## src/rtl/spi_ip_shift_engine.sv

```systemverilog
// spi_ip_shift_engine
// SPI master shift engine. Runs the clock divider only while a transfer is in
// flight and turns each half-period time-base strobe into one SCK edge.
// Supports all four CPOL/CPHA modes with a start/busy/done handshake.
// Optional build macro: SPI_IP_LSB_FIRST_EN adds shft_lsb_first_i, which
// selects LSB-first shifting per transfer. When it is undefined, every
// transfer is MSB-first.
module spi_ip_shift_engine #(
    parameter int PARAM_DATA_WIDTH = 8
) (
    input  logic                        shft_clk_i,
    input  logic                        shft_rst_i,
    input  logic                        shft_start_i,
    input  logic [PARAM_DATA_WIDTH-1:0] shft_tx_data_i,
    input  logic                        shft_cpol_i,
    input  logic                        shft_cpha_i,
`ifdef SPI_IP_LSB_FIRST_EN
    input  logic                        shft_lsb_first_i,
`endif
    input  logic                        shft_time_base_i,
    input  logic                        shft_miso_i,
    output logic                        shft_clkd_enable_o,
    output logic                        shft_sck_o,
    output logic                        shft_mosi_o,
    output logic                        shft_ss_n_o,
    output logic                        shft_busy_o,
    output logic                        shft_done_o,
    output logic [PARAM_DATA_WIDTH-1:0] shft_rx_data_o
);

    localparam int W     = PARAM_DATA_WIDTH;
    localparam int CNT_W = $clog2(2 * W);
    localparam logic [CNT_W-1:0] CNT_LAST = CNT_W'(2 * W - 1);

    typedef enum logic [1:0] {
        ST_IDLE,
        ST_XFER,
        ST_DONE
    } state_t;

    state_t           state_q;
    logic [CNT_W-1:0] cnt_q;
    logic [W-1:0]     tx_q, tx_d, tx_shift;
    logic [W-1:0]     rx_q, rx_d;
    logic [W-1:0]     rx_data_q;
    logic             cpol_q, cpha_q, lsb_q;
    logic             sck_q, mosi_q, mosi_d;
    logic             ss_n_q, busy_q, done_q, clkd_en_q;
    logic             leading, last_edge, do_sample, do_drive;
    logic             lsb_first_w;
    logic             first_bit;

`ifdef SPI_IP_LSB_FIRST_EN
    assign lsb_first_w = shft_lsb_first_i;
`else
    assign lsb_first_w = 1'b0;
`endif

    // The first bit goes on MOSI when the start is accepted, so it is valid
    // before the first SCK edge in both CPHA modes.
    assign first_bit = lsb_first_w ? shft_tx_data_i[0] : shft_tx_data_i[W-1];

    // Edge decode for the current tick. The edge number is cnt_q+1, so an even
    // cnt_q is an odd (leading) edge. The shift-out and shift-in values are
    // prepared here and applied only on a tick.
    always_comb begin
        leading   = ~cnt_q[0];
        last_edge = (cnt_q == CNT_LAST);
        if (cpha_q) begin
            // Edge 1 keeps the bit that was driven when the start was accepted.
            do_drive  = leading && (cnt_q != '0);
            do_sample = ~leading;
        end else begin
            // The final trailing edge would push out a bit that is never sampled.
            do_drive  = ~leading && ~last_edge;
            do_sample = leading;
        end
        tx_shift = lsb_q ? (tx_q >> 1) : (tx_q << 1);
        tx_d     = do_drive ? tx_shift : tx_q;
        mosi_d   = mosi_q;
        if (do_drive)
            mosi_d = lsb_q ? tx_shift[0] : tx_shift[W-1];
        rx_d = rx_q;
        if (do_sample)
            rx_d = lsb_q ? {shft_miso_i, rx_q[W-1:1]} : {rx_q[W-2:0], shft_miso_i};
    end

    // Transfer FSM. Every output is registered here. A reset during a transfer
    // drops it immediately and produces no done pulse.
    always_ff @(posedge shft_clk_i) begin
        if (shft_rst_i) begin
            state_q   <= ST_IDLE;
            cnt_q     <= '0;
            tx_q      <= '0;
            rx_q      <= '0;
            rx_data_q <= '0;
            cpol_q    <= 1'b0;
            cpha_q    <= 1'b0;
            lsb_q     <= 1'b0;
            sck_q     <= 1'b0;
            mosi_q    <= 1'b0;
            ss_n_q    <= 1'b1;
            busy_q    <= 1'b0;
            done_q    <= 1'b0;
            clkd_en_q <= 1'b0;
        end else begin
            done_q <= 1'b0;
            case (state_q)
                ST_IDLE: begin
                    // SCK follows the requested idle level so that it already
                    // matches CPOL when the transfer starts.
                    sck_q <= shft_cpol_i;
                    if (shft_start_i) begin
                        tx_q      <= shft_tx_data_i;
                        rx_q      <= '0;
                        cpol_q    <= shft_cpol_i;
                        cpha_q    <= shft_cpha_i;
                        lsb_q     <= lsb_first_w;
                        cnt_q     <= '0;
                        mosi_q    <= first_bit;
                        ss_n_q    <= 1'b0;
                        busy_q    <= 1'b1;
                        clkd_en_q <= 1'b1;
                        state_q   <= ST_XFER;
                    end
                end
                ST_XFER: begin
                    if (shft_time_base_i) begin
                        sck_q  <= ~sck_q;
                        tx_q   <= tx_d;
                        rx_q   <= rx_d;
                        mosi_q <= mosi_d;
                        if (last_edge) begin
                            // Hold the counter at its last value so it never wraps.
                            // rx_data is loaded so it is valid together with done.
                            rx_data_q <= rx_d;
                            done_q    <= 1'b1;
                            clkd_en_q <= 1'b0;
                            state_q   <= ST_DONE;
                        end else begin
                            cnt_q <= cnt_q + CNT_W'(1);
                        end
                    end
                end
                ST_DONE: begin
                    ss_n_q  <= 1'b1;
                    busy_q  <= 1'b0;
                    state_q <= ST_IDLE;
                end
                default: state_q <= ST_IDLE;
            endcase
        end
    end

    assign shft_clkd_enable_o = clkd_en_q;
    assign shft_sck_o         = sck_q;
    assign shft_mosi_o        = mosi_q;
    assign shft_ss_n_o        = ss_n_q;
    assign shft_busy_o        = busy_q;
    assign shft_done_o        = done_q;
    assign shft_rx_data_o     = rx_data_q;

endmodule

```

## config.mk

```make
export PLATFORM = asap7
export DESIGN_NAME = spi_ip_shift_engine
export DESIGN_NICKNAME = d
export VERILOG_FILES = /design/src/rtl/spi_ip_shift_engine.sv
export SDC_FILE = /design/constraint.sdc
export NUM_CORES = 1
export LEC_CHECK = 0
export BUFFER_PORTS_ARGS = -buffer_cell BUFx2_ASAP7_75t_R
export CORE_ASPECT_RATIO = 1.25
export CORE_MARGIN = 1
export CORE_UTILIZATION = 55
export CORNER = TC
export DETAILED_ROUTE_END_ITERATION = 8
export PLACE_DENSITY = 0.89
export SLEW_MARGIN = 40
export SYNTH_ARGS = -nofsm -noshare
export SYNTH_HDL_FRONTEND = slang
export SYNTH_SLANG_ARGS = --single-unit
```

## constraint.sdc

```tcl
# times in ps, capacitances in fF
create_clock -name shft_clk_i -period 480 [get_ports shft_clk_i]
set_input_delay 48 -clock shft_clk_i [delete_from_list [all_inputs] [get_ports shft_clk_i]]
set_output_delay 48 -clock shft_clk_i [all_outputs]
set_load 10 [all_outputs]
```

==> run_results.csv, run 1 <==
group,metric,value,unit
pwr,vdd_drop_max,1.30,mV
worst_setup_path,reg2reg_depth,4,
route,drt-pass1-iter-count,2,
run_status,outcome,"finished, final reports clean",
hold_path,hold_depth,2,
global_routing,gr-total-overflow,0,
global_routing,grt_pass1_vias,1880,
clock_network,cts_sinks,36,
worst_setup_path,crit_path_start_kind,"flop",
clock_network,cts_tree,"done",
worst_setup_path,worstSetupEndpointType,"flop",
worst_setup_path,r2r_end,"shft_rx_data_o[0]$_SDFFE_PP0P_",
synthesis,postSynthAreaPerCell,0.122,um2
route,num_vias,1959,
sta,maxSlewHeadroom,0.451,
hold_path,worstHoldStart,"shft_tx_data_i[0]",
clock_network,postCtsSetupBuffers,0,
worst_setup_path,rrSetupSlack,169,ps
layout,drive_gt1_frac,0.278,
layout,finalNetCount,269,
sta,hold_violations,0,
sta,finClkSkew,4.71,ps
clock_network,clockRootBuffer,"BUFx2",
sta,rsz0062_at_grt,"false",
die,io_pins,29,
place,place_area,30.7,um2
die,die_y,10.0,um
clock_network,cts_buffer_depth,2,
worst_setup_path,crit_start,"cnt_q[0]$_SDFFE_PP0P_",
synthesis,yosys_warnings,1,
worst_setup_path,cp.arrival,348,ps
clock_network,cts_resized,0,
worst_setup_path,path_class,"reg -> reg",
sta,worstMarginPinSlew,176,ps
job,max_cap_viol_count,0,
global_routing,grt_max_degree,27,
place,place_congestion,0.492,
synthesis,synth_ff_type,"DFFHQNx1",
clock_network,cts_hold_buf,0,
hold_path,hold_end,"tx_q[0]$_SDFFE_PP0P_",
layout,multiInputGateArea,15.1,um2
worst_setup_path,cp.required,517,ps
worst_setup_path,worstReg2RegStart,"cnt_q[0]$_SDFFE_PP0P_",
layout,n_antenna_cell,0,
layout,fillCellCount,269,
sta,max_freq,3220,MHz
sta,final_max_slew_viol_count,0,
route,via_per_inst,6.26,
synthesis,synth_area,28.4,um2
global_routing,grt_pass1_wl,778,um
layout,seq_area,10.5,um2
die,die_area,84.5,um2
global_routing,grtUsageTotal,0.0726,
worst_setup_path,path_max_fanout,19,
route,drt_iter0_drc,37,
pwr,powerDensity,5700,nW/um2
hold_path,hold_class,"in -> reg",
sta,period_minus_slack,311,ps
clock_network,insertion_delay,53,ps
die,num_rows,29,
clock_network,cts_inserted_buffers,5,
synthesis,syn_nets,247,
die,initial_core_util,0.569,
sta,timing.setup.tns,0,ps
layout,syn_to_final_growth,10.6,%
route,antenna_left,0,
sta,finalSetupViolCount,0,
place,portBuffers,28,
place,dp_hpwl,322,um
synthesis,async_reset_ff_frac,0,
die,core,49.9,um2
route,post-route-drc-count,0,
synthesis,ys_ff_latch,36,
die,die_w,8.42,um
clock_network,clk_pin_slew_worst_paths,35,ps
route,routedWlPerCell,1.39,um
synthesis,ys_types,28,
synthesis,yosysSeqAreaShare,0.370,
layout,finalInstanceArea,31.4,um2
clock_network,htree_num_levels,2,
pwr,power_leakage,26.6,nW
route,routed_wl,435,um
synthesis,netlist_instances,232,
sta,post-route-period-util,0.648,
## metal layers
metal | global-route usage | wire length, um | vias to the layer above
M7 | 0 | 0 | -
M6 | 0 | 0 | 0
M5 | 0.0297 | 13 | 0
M4 | 0.0308 | 41 | 14
M3 | 0.151 | 220 | 97
M2 | 0.142 | 160 | 1020
M1 | - | - | 828
## worst max-delay path, stage by stage, from the launching register on
cell and delay, ps:
DFFHQNx1 82, OR4x1 50, OR4x1 100, AO21x1 44
AOI21x1 12
## kinds of logic (layout without fill, tap and decap cells)
family / count (synthesis) / count (layout) / synth area share
AO/OA/AOI/OAI: 79 / 79 / 0.283
AND/OR/NAND/NOR: 71 / 71 / 0.238
buffers and inverters: 44 / 67 / 0.0982
flip-flops: 36 / 36 / 0.370
XOR/XNOR: 2 / 2 / 0.0113
## cell type report
| type | instances | area share |
|---|---|---|
| clock buffers | 7 | 0.0190 |
| clock inverters | 1 | 0.00232 |
| inverters | 30 | 0.0418 |
| multi-input cells | 152 | 0.481 |
| flip-flops and latches | 36 | 0.334 |
| well taps | 58 | 0.0539 |
| repair buffers | 29 | 0.0678 |
## cell usage in the layout (no fill, tap or decap), types with 2 or more instances in the layout
| master | n |
|---|---|
| NAND3x1 | 2 |
| OA211x2 | 9 |
| OR2x2 | 15 |
| AND2x2 | 3 |
| OR3x1 | 4 |
| AO21x1 | 45 |
| INVx1 | 30 |
| NAND2x1 | 20 |
| BUFx2 | 33 |
| AOI21x1 | 19 |
| OA21x2 | 2 |
| OR4x1 | 4 |
| BUFx4f | 2 |
| AND3x1 | 14 |
| DFFHQNx1 | 36 |
| NOR2x1 | 3 |
| AND4x1 | 3 |
## registers in the layout, summed over array words and instances (netlist names), 2 cells and up
signal / flops
rx_q: 8
shft_rx_data_o: 8
tx_q: 7
state_q: 2
cnt_q: 4
## worst max path at each step
stage	to	slack, ps	cells after the start
after floorplan	shft_rx_data_o[0]$_SDFFE_PP0P_	245	5
after global placement	shft_rx_data_o[0]$_SDFFE_PP0P_	183	4
after detailed placement	shft_rx_data_o[0]$_SDFFE_PP0P_	179	4
after CTS	shft_rx_data_o[0]$_SDFFE_PP0P_	171	4
after global routing	shft_rx_data_o[1]$_SDFFE_PP0P_	158	4
final	shft_rx_data_o[0]$_SDFFE_PP0P_	169	4
## power by group
part / switching (mW) / total [mW] / internal [mW] / leakage (nW)
logic: 0.0193 / 0.0332 / 0.0139 / 17.9
registers: 0.00361 / 0.0962 / 0.0926 / 7.99
clock network: 0.0305 / 0.0495 / 0.0190 / 0.691
total: 0.0535 / 0.179 / 0.125 / 26.6
## through the flow
stage                     instances  setup WS (ps)  power (mW)  utilization  hold slack [ps]
after global routing            313            158       0.184        0.629             9.34
final                           313            169       0.179        0.629             13.5
after CTS                       313            171       0.179        0.629             12.7
after detailed placement        305            179       0.133        0.616             54.7
after global placement          305            183       0.133        0.616             53.0
after floorplan                 232            245       0.129            -             51.6
## synthesized netlist by cell type (all sizes together), types with 3 or more instances
library cell | count | share of area
AO21 | 45 | 0.14
DFFHQN | 36 | 0.37
INV | 30 | 0.046
NAND2 | 21 | 0.067
AOI21 | 19 | 0.078
OR2 | 15 | 0.046
AND3 | 14 | 0.043
BUF | 14 | 0.052
OA211 | 9 | 0.037
OR3 | 4 | 0.012
OR4 | 4 | 0.014
AND2 | 3 | 0.0092
AND4 | 3 | 0.011
NOR2 | 3 | 0.0092
Power figures use the tool's default switching activity.
==> run 2: changes to the inputs <==
- clock period: 480 -> 320 ps (I/O delays scaled with it)
==> run 2 against run 1 <==
  * Hold slack got worse by 5.4 ps
  * Via count rose by 2.4%
  * Highest routed layer unchanged
  * Sequential share of layout area fell by 1.2 points
  * Maximum frequency rose by 13%
==> run_results.csv, run 2 (synthesis gave the netlist of run 1 again) <==
group,metric,value,unit
layout,layout.cells.most_common_list,"AO21x1, DFFHQNx1, BUFx2, INVx1, NAND2x1",
place,placed_cells,314,
sta,finalSetupViolCount,0,
global_routing,grt_pass1_vias,1931,
job,max_cap_viol_count,0,
layout,mostFrequentLayoutCell,"AO21x1",
die,die_w,8.42,um
die,die_y,10.0,um
hold_path,worstHoldStart,"shft_time_base_i",
route,drt_iter0_drc,23,
worst_setup_path,crit_start,"cnt_q[3]$_SDFFE_PP0P_",
sta,max_freq,3630,MHz
layout,layoutNonFillerInstCount,324,
sta,hold_violations,0,
die,die_area,84.5,um2
route,post-route-drc-count,0,
place,place_area,31.5,um2
pwr,p_comb_frac,0.184,
die,num_rows,29,
global_routing,grt_pass1_wl,808,um
sta,period_minus_slack,275,ps
clock_network,insertion_delay,53,ps
clock_network,cts_tree,"done",
sta,worst_slack,44.7,ps
clock_network,cts_sinks,36,
pwr,power_leakage,28.7,nW
sta,maxSlewHeadroom,0.617,
clock_network,htree_num_levels,2,
global_routing,gr-total-overflow,0,
place,dp_hpwl,341,um
worst_setup_path,worstReg2RegStart,"cnt_q[3]$_SDFFE_PP0P_",
sta,post-route-period-util,0.860,
route,via_per_inst,6.19,
layout,finalNetCount,280,
route,num_vias,2006,
pwr,vdd_drop_max,2.66,mV
clock_network,postCtsSetupBuffers,0,
worst_setup_path,worstSetupEndpointType,"flop",
worst_setup_path,cp.required,369,ps
place,portBuffers,28,
global_routing,grtUsageTotal,0.0742,
pwr,powerDensity,8830,nW/um2
layout,finalInstanceArea,32.5,um2
die,core,49.9,um2
pwr,switchingPower,0.0822,mW
sta,worstMarginPinSlew,123,ps
clock_network,clockRootBuffer,"BUFx2",
route,drt-pass1-iter-count,2,
layout,n_antenna_cell,0,
worst_setup_path,path_max_fanout,16,
clock_network,cts_inserted_buffers,5,
global_routing,grt_max_degree,27,
route,routed_wl,458,um
worst_setup_path,path_class,"reg -> reg",
sta,timing.setup.tns,0,ps
route,antenna_left,0,
run_status,outcome,"finished, final reports clean",
worst_setup_path,cp.arrival,324,ps
sta,final_max_slew_viol_count,0,
route,routedWlPerCell,1.41,um
layout,drive_gt1_frac,0.308,
layout,syn_to_final_growth,14.6,%
clock_network,cts_resized,0,
pwr,sw_frac_of_total,0.286,
pwr,power.internal,0.205,mW
place,preCtsSetupSlack,49.3,ps
worst_setup_path,crit_path_start_kind,"flop",
die,initial_core_util,0.569,
pwr,pwr-share-clk,0.317,
clock_network,cts_buffer_depth,2,
pwr,pwr-share-seq,0.499,
hold_path,hold_class,"in -> reg",
place,place_congestion,0.484,
sta,finClkSkew,5.19,ps
clock_network,clk_pin_slew_worst_paths,33,ps
die,io_pins,29,
clock_network,cts_hold_buf,1,
sta,rsz0062_at_grt,"false",
## run 2: changes by cell type in the layout (fill, tap and decap cells not counted)
cell,change
BUFx10,+2
BUFx2,+2
INVx5,+1
INVx3,-1
BUFx4f,-2
BUFx3,+9
## run 2: final timing paths
| check | slack [ps] | end | cells past startpoint |
|---|---|---|---|
| max | 45 | shft_rx_data_o[1]$_SDFFE_PP0P_ | 5 |
| max reg2reg | 45 | shft_rx_data_o[1]$_SDFFE_PP0P_ | 5 |
| min reg2reg | 53 | shft_busy_o$_SDFFE_PP0P_ | 1 |
| min | 8 | state_q[0]$_SDFFE_PP0P_ | 3 |
## run 2: power by group through the flow
stage / combinational, mW / sequential, mW / clock, mW
floorplan: 0.0456 / 0.148 / 0
global placement: 0.0519 / 0.149 / 0
detailed placement: 0.0522 / 0.149 / 0
CTS: 0.0527 / 0.143 / 0.0916
global route: 0.0552 / 0.144 / 0.0971
finish: 0.0529 / 0.143 / 0.0910
## run 2: layout make-up
class / count / area [um2]
clock inverter: 1 / 0.102
inverter: 30 / 1.31
fill: 273 / 17.4
tap: 58 / 1.69
timing repair buffer: 40 / 3.06
sequential: 36 / 10.5
multi-input combinational: 152 / 15.1
clock buffer: 7 / 0.773
## run 2: routing by layer
| layer | vias up | share of wire | wire [um] | GRT usage |
|---|---|---|---|---|
| M7 | - | 0 | 0 | 0 |
| M6 | 0 | 0 | 0 | 0 |
| M5 | 0 | 0.028 | 13 | 0.0231 |
| M4 | 16 | 0.094 | 43 | 0.0328 |
| M3 | 93 | 0.52 | 238 | 0.158 |
| M2 | 1047 | 0.36 | 163 | 0.146 |
| M1 | 850 | - | - | - |
## run 2: critical path, cell delays in order, from the launching register on
cell,delay [ps]
DFFHQNx1,69
OR4x1,46
OR4x1,82
BUFx3,44
NAND2x1,15
AOI21x1,11
## run 2: metrics by stage
| step | hold slack, ps | power [mW] | util |
|---|---|---|---|
| 6_report | 8.11 | 0.287 | 0.652 |
| 5_1_grt | 4.86 | 0.296 | 0.652 |
| 4_1_cts | 3.73 | 0.288 | 0.650 |
| 3_5_place_dp | 54.7 | 0.202 | 0.632 |
| 3_3_place_gp | 53.0 | 0.201 | 0.632 |
| 2_1_floorplan | 42.4 | 0.194 | - |
==> run 3: changes to the inputs <==
- ABC_AREA: not set -> 1
- CORE_MARGIN: 1 -> 3
==> run 3 against run 2 <==
  * Sequential share of layout area down 1.7 points
  * Combinational power rose by 17%
  * Wire length increased by 10%
  * Final cell count rose by 3.1%
  * Sequential cell count is the same
  * Core utilization down 1.4 points
==> run_results.csv, run 3 <==
group,metric,value,unit
global_routing,grt_max_degree,19,
die,io_pins,29,
sta,hold_violations,0,
layout,n_antenna_cell,0,
sta,finalSetupViolCount,0,
pwr,power.internal,0.206,mW
clock_network,cts_tree,"done",
clock_network,htree_num_levels,2,
route,antenna_left,0,
worst_setup_path,cp.arrival,305,ps
place,dp_hpwl,403,um
pwr,p_comb_frac,0.208,
route,num_vias,1929,
synthesis,syn_nets,259,
sta,worstMarginPinSlew,115,ps
clock_network,clockRootBuffer,"BUFx2",
global_routing,gr-total-overflow,0,
worst_setup_path,worstReg2RegStart,"cnt_q[0]$_SDFFE_PP0P_",
global_routing,grt_pass1_vias,1938,
place,place_congestion,0.490,
run_status,outcome,"finished, final reports clean",
pwr,vdd_drop_max,2.19,mV
layout,mostFrequentLayoutCell,"INVx1",
synthesis,synth_area,30.8,um2
synthesis,yosys_warnings,1,
route,drt-pass1-iter-count,2,
synthesis,async_reset_ff_frac,0,
die,num_rows,30,
worst_setup_path,cp.required,358,ps
die,core,53.8,um2
die,die_w,12.7,um
clock_network,clk_pin_slew_worst_paths,33,ps
sta,post-route-period-util,0.833,
layout,syn_to_final_growth,11.4,%
worst_setup_path,worstSetupEndpointType,"flop",
synthesis,yosysSeqAreaShare,0.341,
route,routedWlPerCell,1.51,um
hold_path,worstHoldStart,"shft_rst_i",
worst_setup_path,cpMostUsedCell,"AOI21x1",
sta,final_max_slew_viol_count,0,
hold_path,hold_class,"in -> reg",
sta,period_minus_slack,267,ps
sta,rsz0062_at_grt,"false",
route,post-route-drc-count,0,
synthesis,yosys.area.top_type_share,0.341,
die,die_area,182,um2
worst_setup_path,slowest_stage,"DFFHQNx1",
worst_setup_path,crit_start,"cnt_q[0]$_SDFFE_PP0P_",
route,drt_iter0_drc,13,
job,max_cap_viol_count,0,
clock_network,postCtsSetupBuffers,0,
synthesis,postSynthAreaPerCell,0.126,um2
pwr,power_leakage,29.6,nW
synthesis,yosysMostFrequentCell,"INVx1",
synthesis,ys_ff_latch,36,
clock_network,cts_sinks,36,
pwr,pwr-share-seq,0.482,
clock_network,cts_buffer_depth,2,
worst_setup_path,crit_path_start_kind,"flop",
pwr,switchingPower,0.0914,mW
clock_network,cts_hold_buf,2,
place,portBuffers,28,
worst_setup_path,cpPeakStageDelay,88,ps
layout,finalNetCount,288,
worst_setup_path,path_max_fanout,16,
synthesis,synth.area.top_cells,"DFFHQNx1, AOI21x1, NAND2x1",
layout,multiInputGateArea,16.5,um2
synthesis,ys_types,23,
pwr,sw_frac_of_total,0.307,
worst_setup_path,worstPathCellList,"NAND2x2 -> INVx3 -> NOR2x2 -> NOR2x1 -> AOI21x1 -> NAND2x1 -> AOI21x1",
sta,timing.setup.tns,0,ps
sta,worst_slack,53.4,ps
worst_setup_path,path_class,"reg -> reg",
pwr,pwr-share-clk,0.311,
synthesis,netlist_instances,244,
layout,drive_gt1_frac,0.277,
layout,seq_area,10.5,um2
place,preCtsSetupSlack,57.4,ps
route,routed_wl,506,um
global_routing,grtUsageTotal,0.0360,
pwr,powerDensity,8670,nW/um2
clock_network,cts_inserted_buffers,5,
sta,finClkSkew,4.75,ps
synthesis,synth_ff_type,"DFFHQNx1",
synthesis,synth_top_cells_by_count,"INVx1, DFFHQNx1, AOI21x1, NAND2x1, OAI21x1",
clock_network,insertion_delay,54,ps
sta,max_freq,3750,MHz
route,via_per_inst,5.78,
layout,layout.cells.most_common_list,"INVx1, DFFHQNx1, BUFx2, AOI21x1, NAND2x1",
die,initial_core_util,0.573,
sta,maxSlewHeadroom,0.640,
synthesis,yosysTopAreaCell,"DFFHQNx1",
clock_network,cts_resized,0,
die,die_y,14.4,um
global_routing,grt_pass1_wl,878,um
layout,fillCellCount,280,
-- run 3: worst paths after layout --
check,end,slack [ps],cells past startpoint
worst min-delay path,rx_q[0]$_SDFFE_PP0P_,6,2
worst min register to register,shft_clkd_enable_o$_SDFFE_PP0P_,64,3
worst max-delay path,rx_q[0]$_SDFFE_PP0P_,53,7
worst max register to register,rx_q[0]$_SDFFE_PP0P_,53,7
-- run 3: critical path: cells and delay by family, from the launching register on --
kind            cells  cell delay (ps)
simple gates        4              113
flops               1               88
compound gates      2               33
buf+inv             1               14
-- run 3: metal layers --
metal | wire (um) | vias up | global-route usage
M2 | 183 | 1014 | 0.0691
M7 | 0 | - | 0
M3 | 244 | 69 | 0.0708
M6 | 0 | 0 | 0
M1 | - | 825 | -
M4 | 46 | 21 | 0.0196
M5 | 31 | 0 | 0.0161
-- run 3: through the flow --
stage / cells / hold WS [ps] / area [um2] / total power [mW] / utilization
2_1_floorplan: 244 / 42.1 / 30.8 / 0.206 / -
3_3_place_gp: 324 / 59.9 / 33.3 / 0.210 / 0.618
3_5_place_dp: 324 / 60.6 / 33.3 / 0.211 / 0.618
4_1_cts: 334 / 6.00 / 34.3 / 0.299 / 0.638
5_1_grt: 334 / 5.18 / 34.3 / 0.306 / 0.638
6_report: 334 / 6.18 / 34.3 / 0.297 / 0.638
-- run 3: cells by family (layout without fill, tap and decap cells) --
kind of cell,count (synthesis),after routing,share of synthesized area
compound gates,80,80,0.284
buf+inv,57,87,0.124
flops,36,36,0.341
simple gates,71,71,0.251
-- run 3: power by group through the flow --
stage	logic, mW	registers [mW]	clock network (mW)
after floorplan	0.0582	0.148	0
final	0.0617	0.143	0.0923
after detailed placement	0.0618	0.149	0
after global routing	0.0648	0.144	0.0974
after global placement	0.0610	0.149	0
after CTS	0.0623	0.143	0.0935
-- run 3: layout make-up --
| class | count | share of cell area |
|---|---|---|
| Timing Repair Buffer | 35 | 0.0765 |
| Tap cell | 60 | 0.0510 |
| Multi-Input combinational cell | 151 | 0.481 |
| Sequential cell | 36 | 0.306 |
| Clock buffer | 8 | 0.0259 |
| Inverter | 44 | 0.0595 |
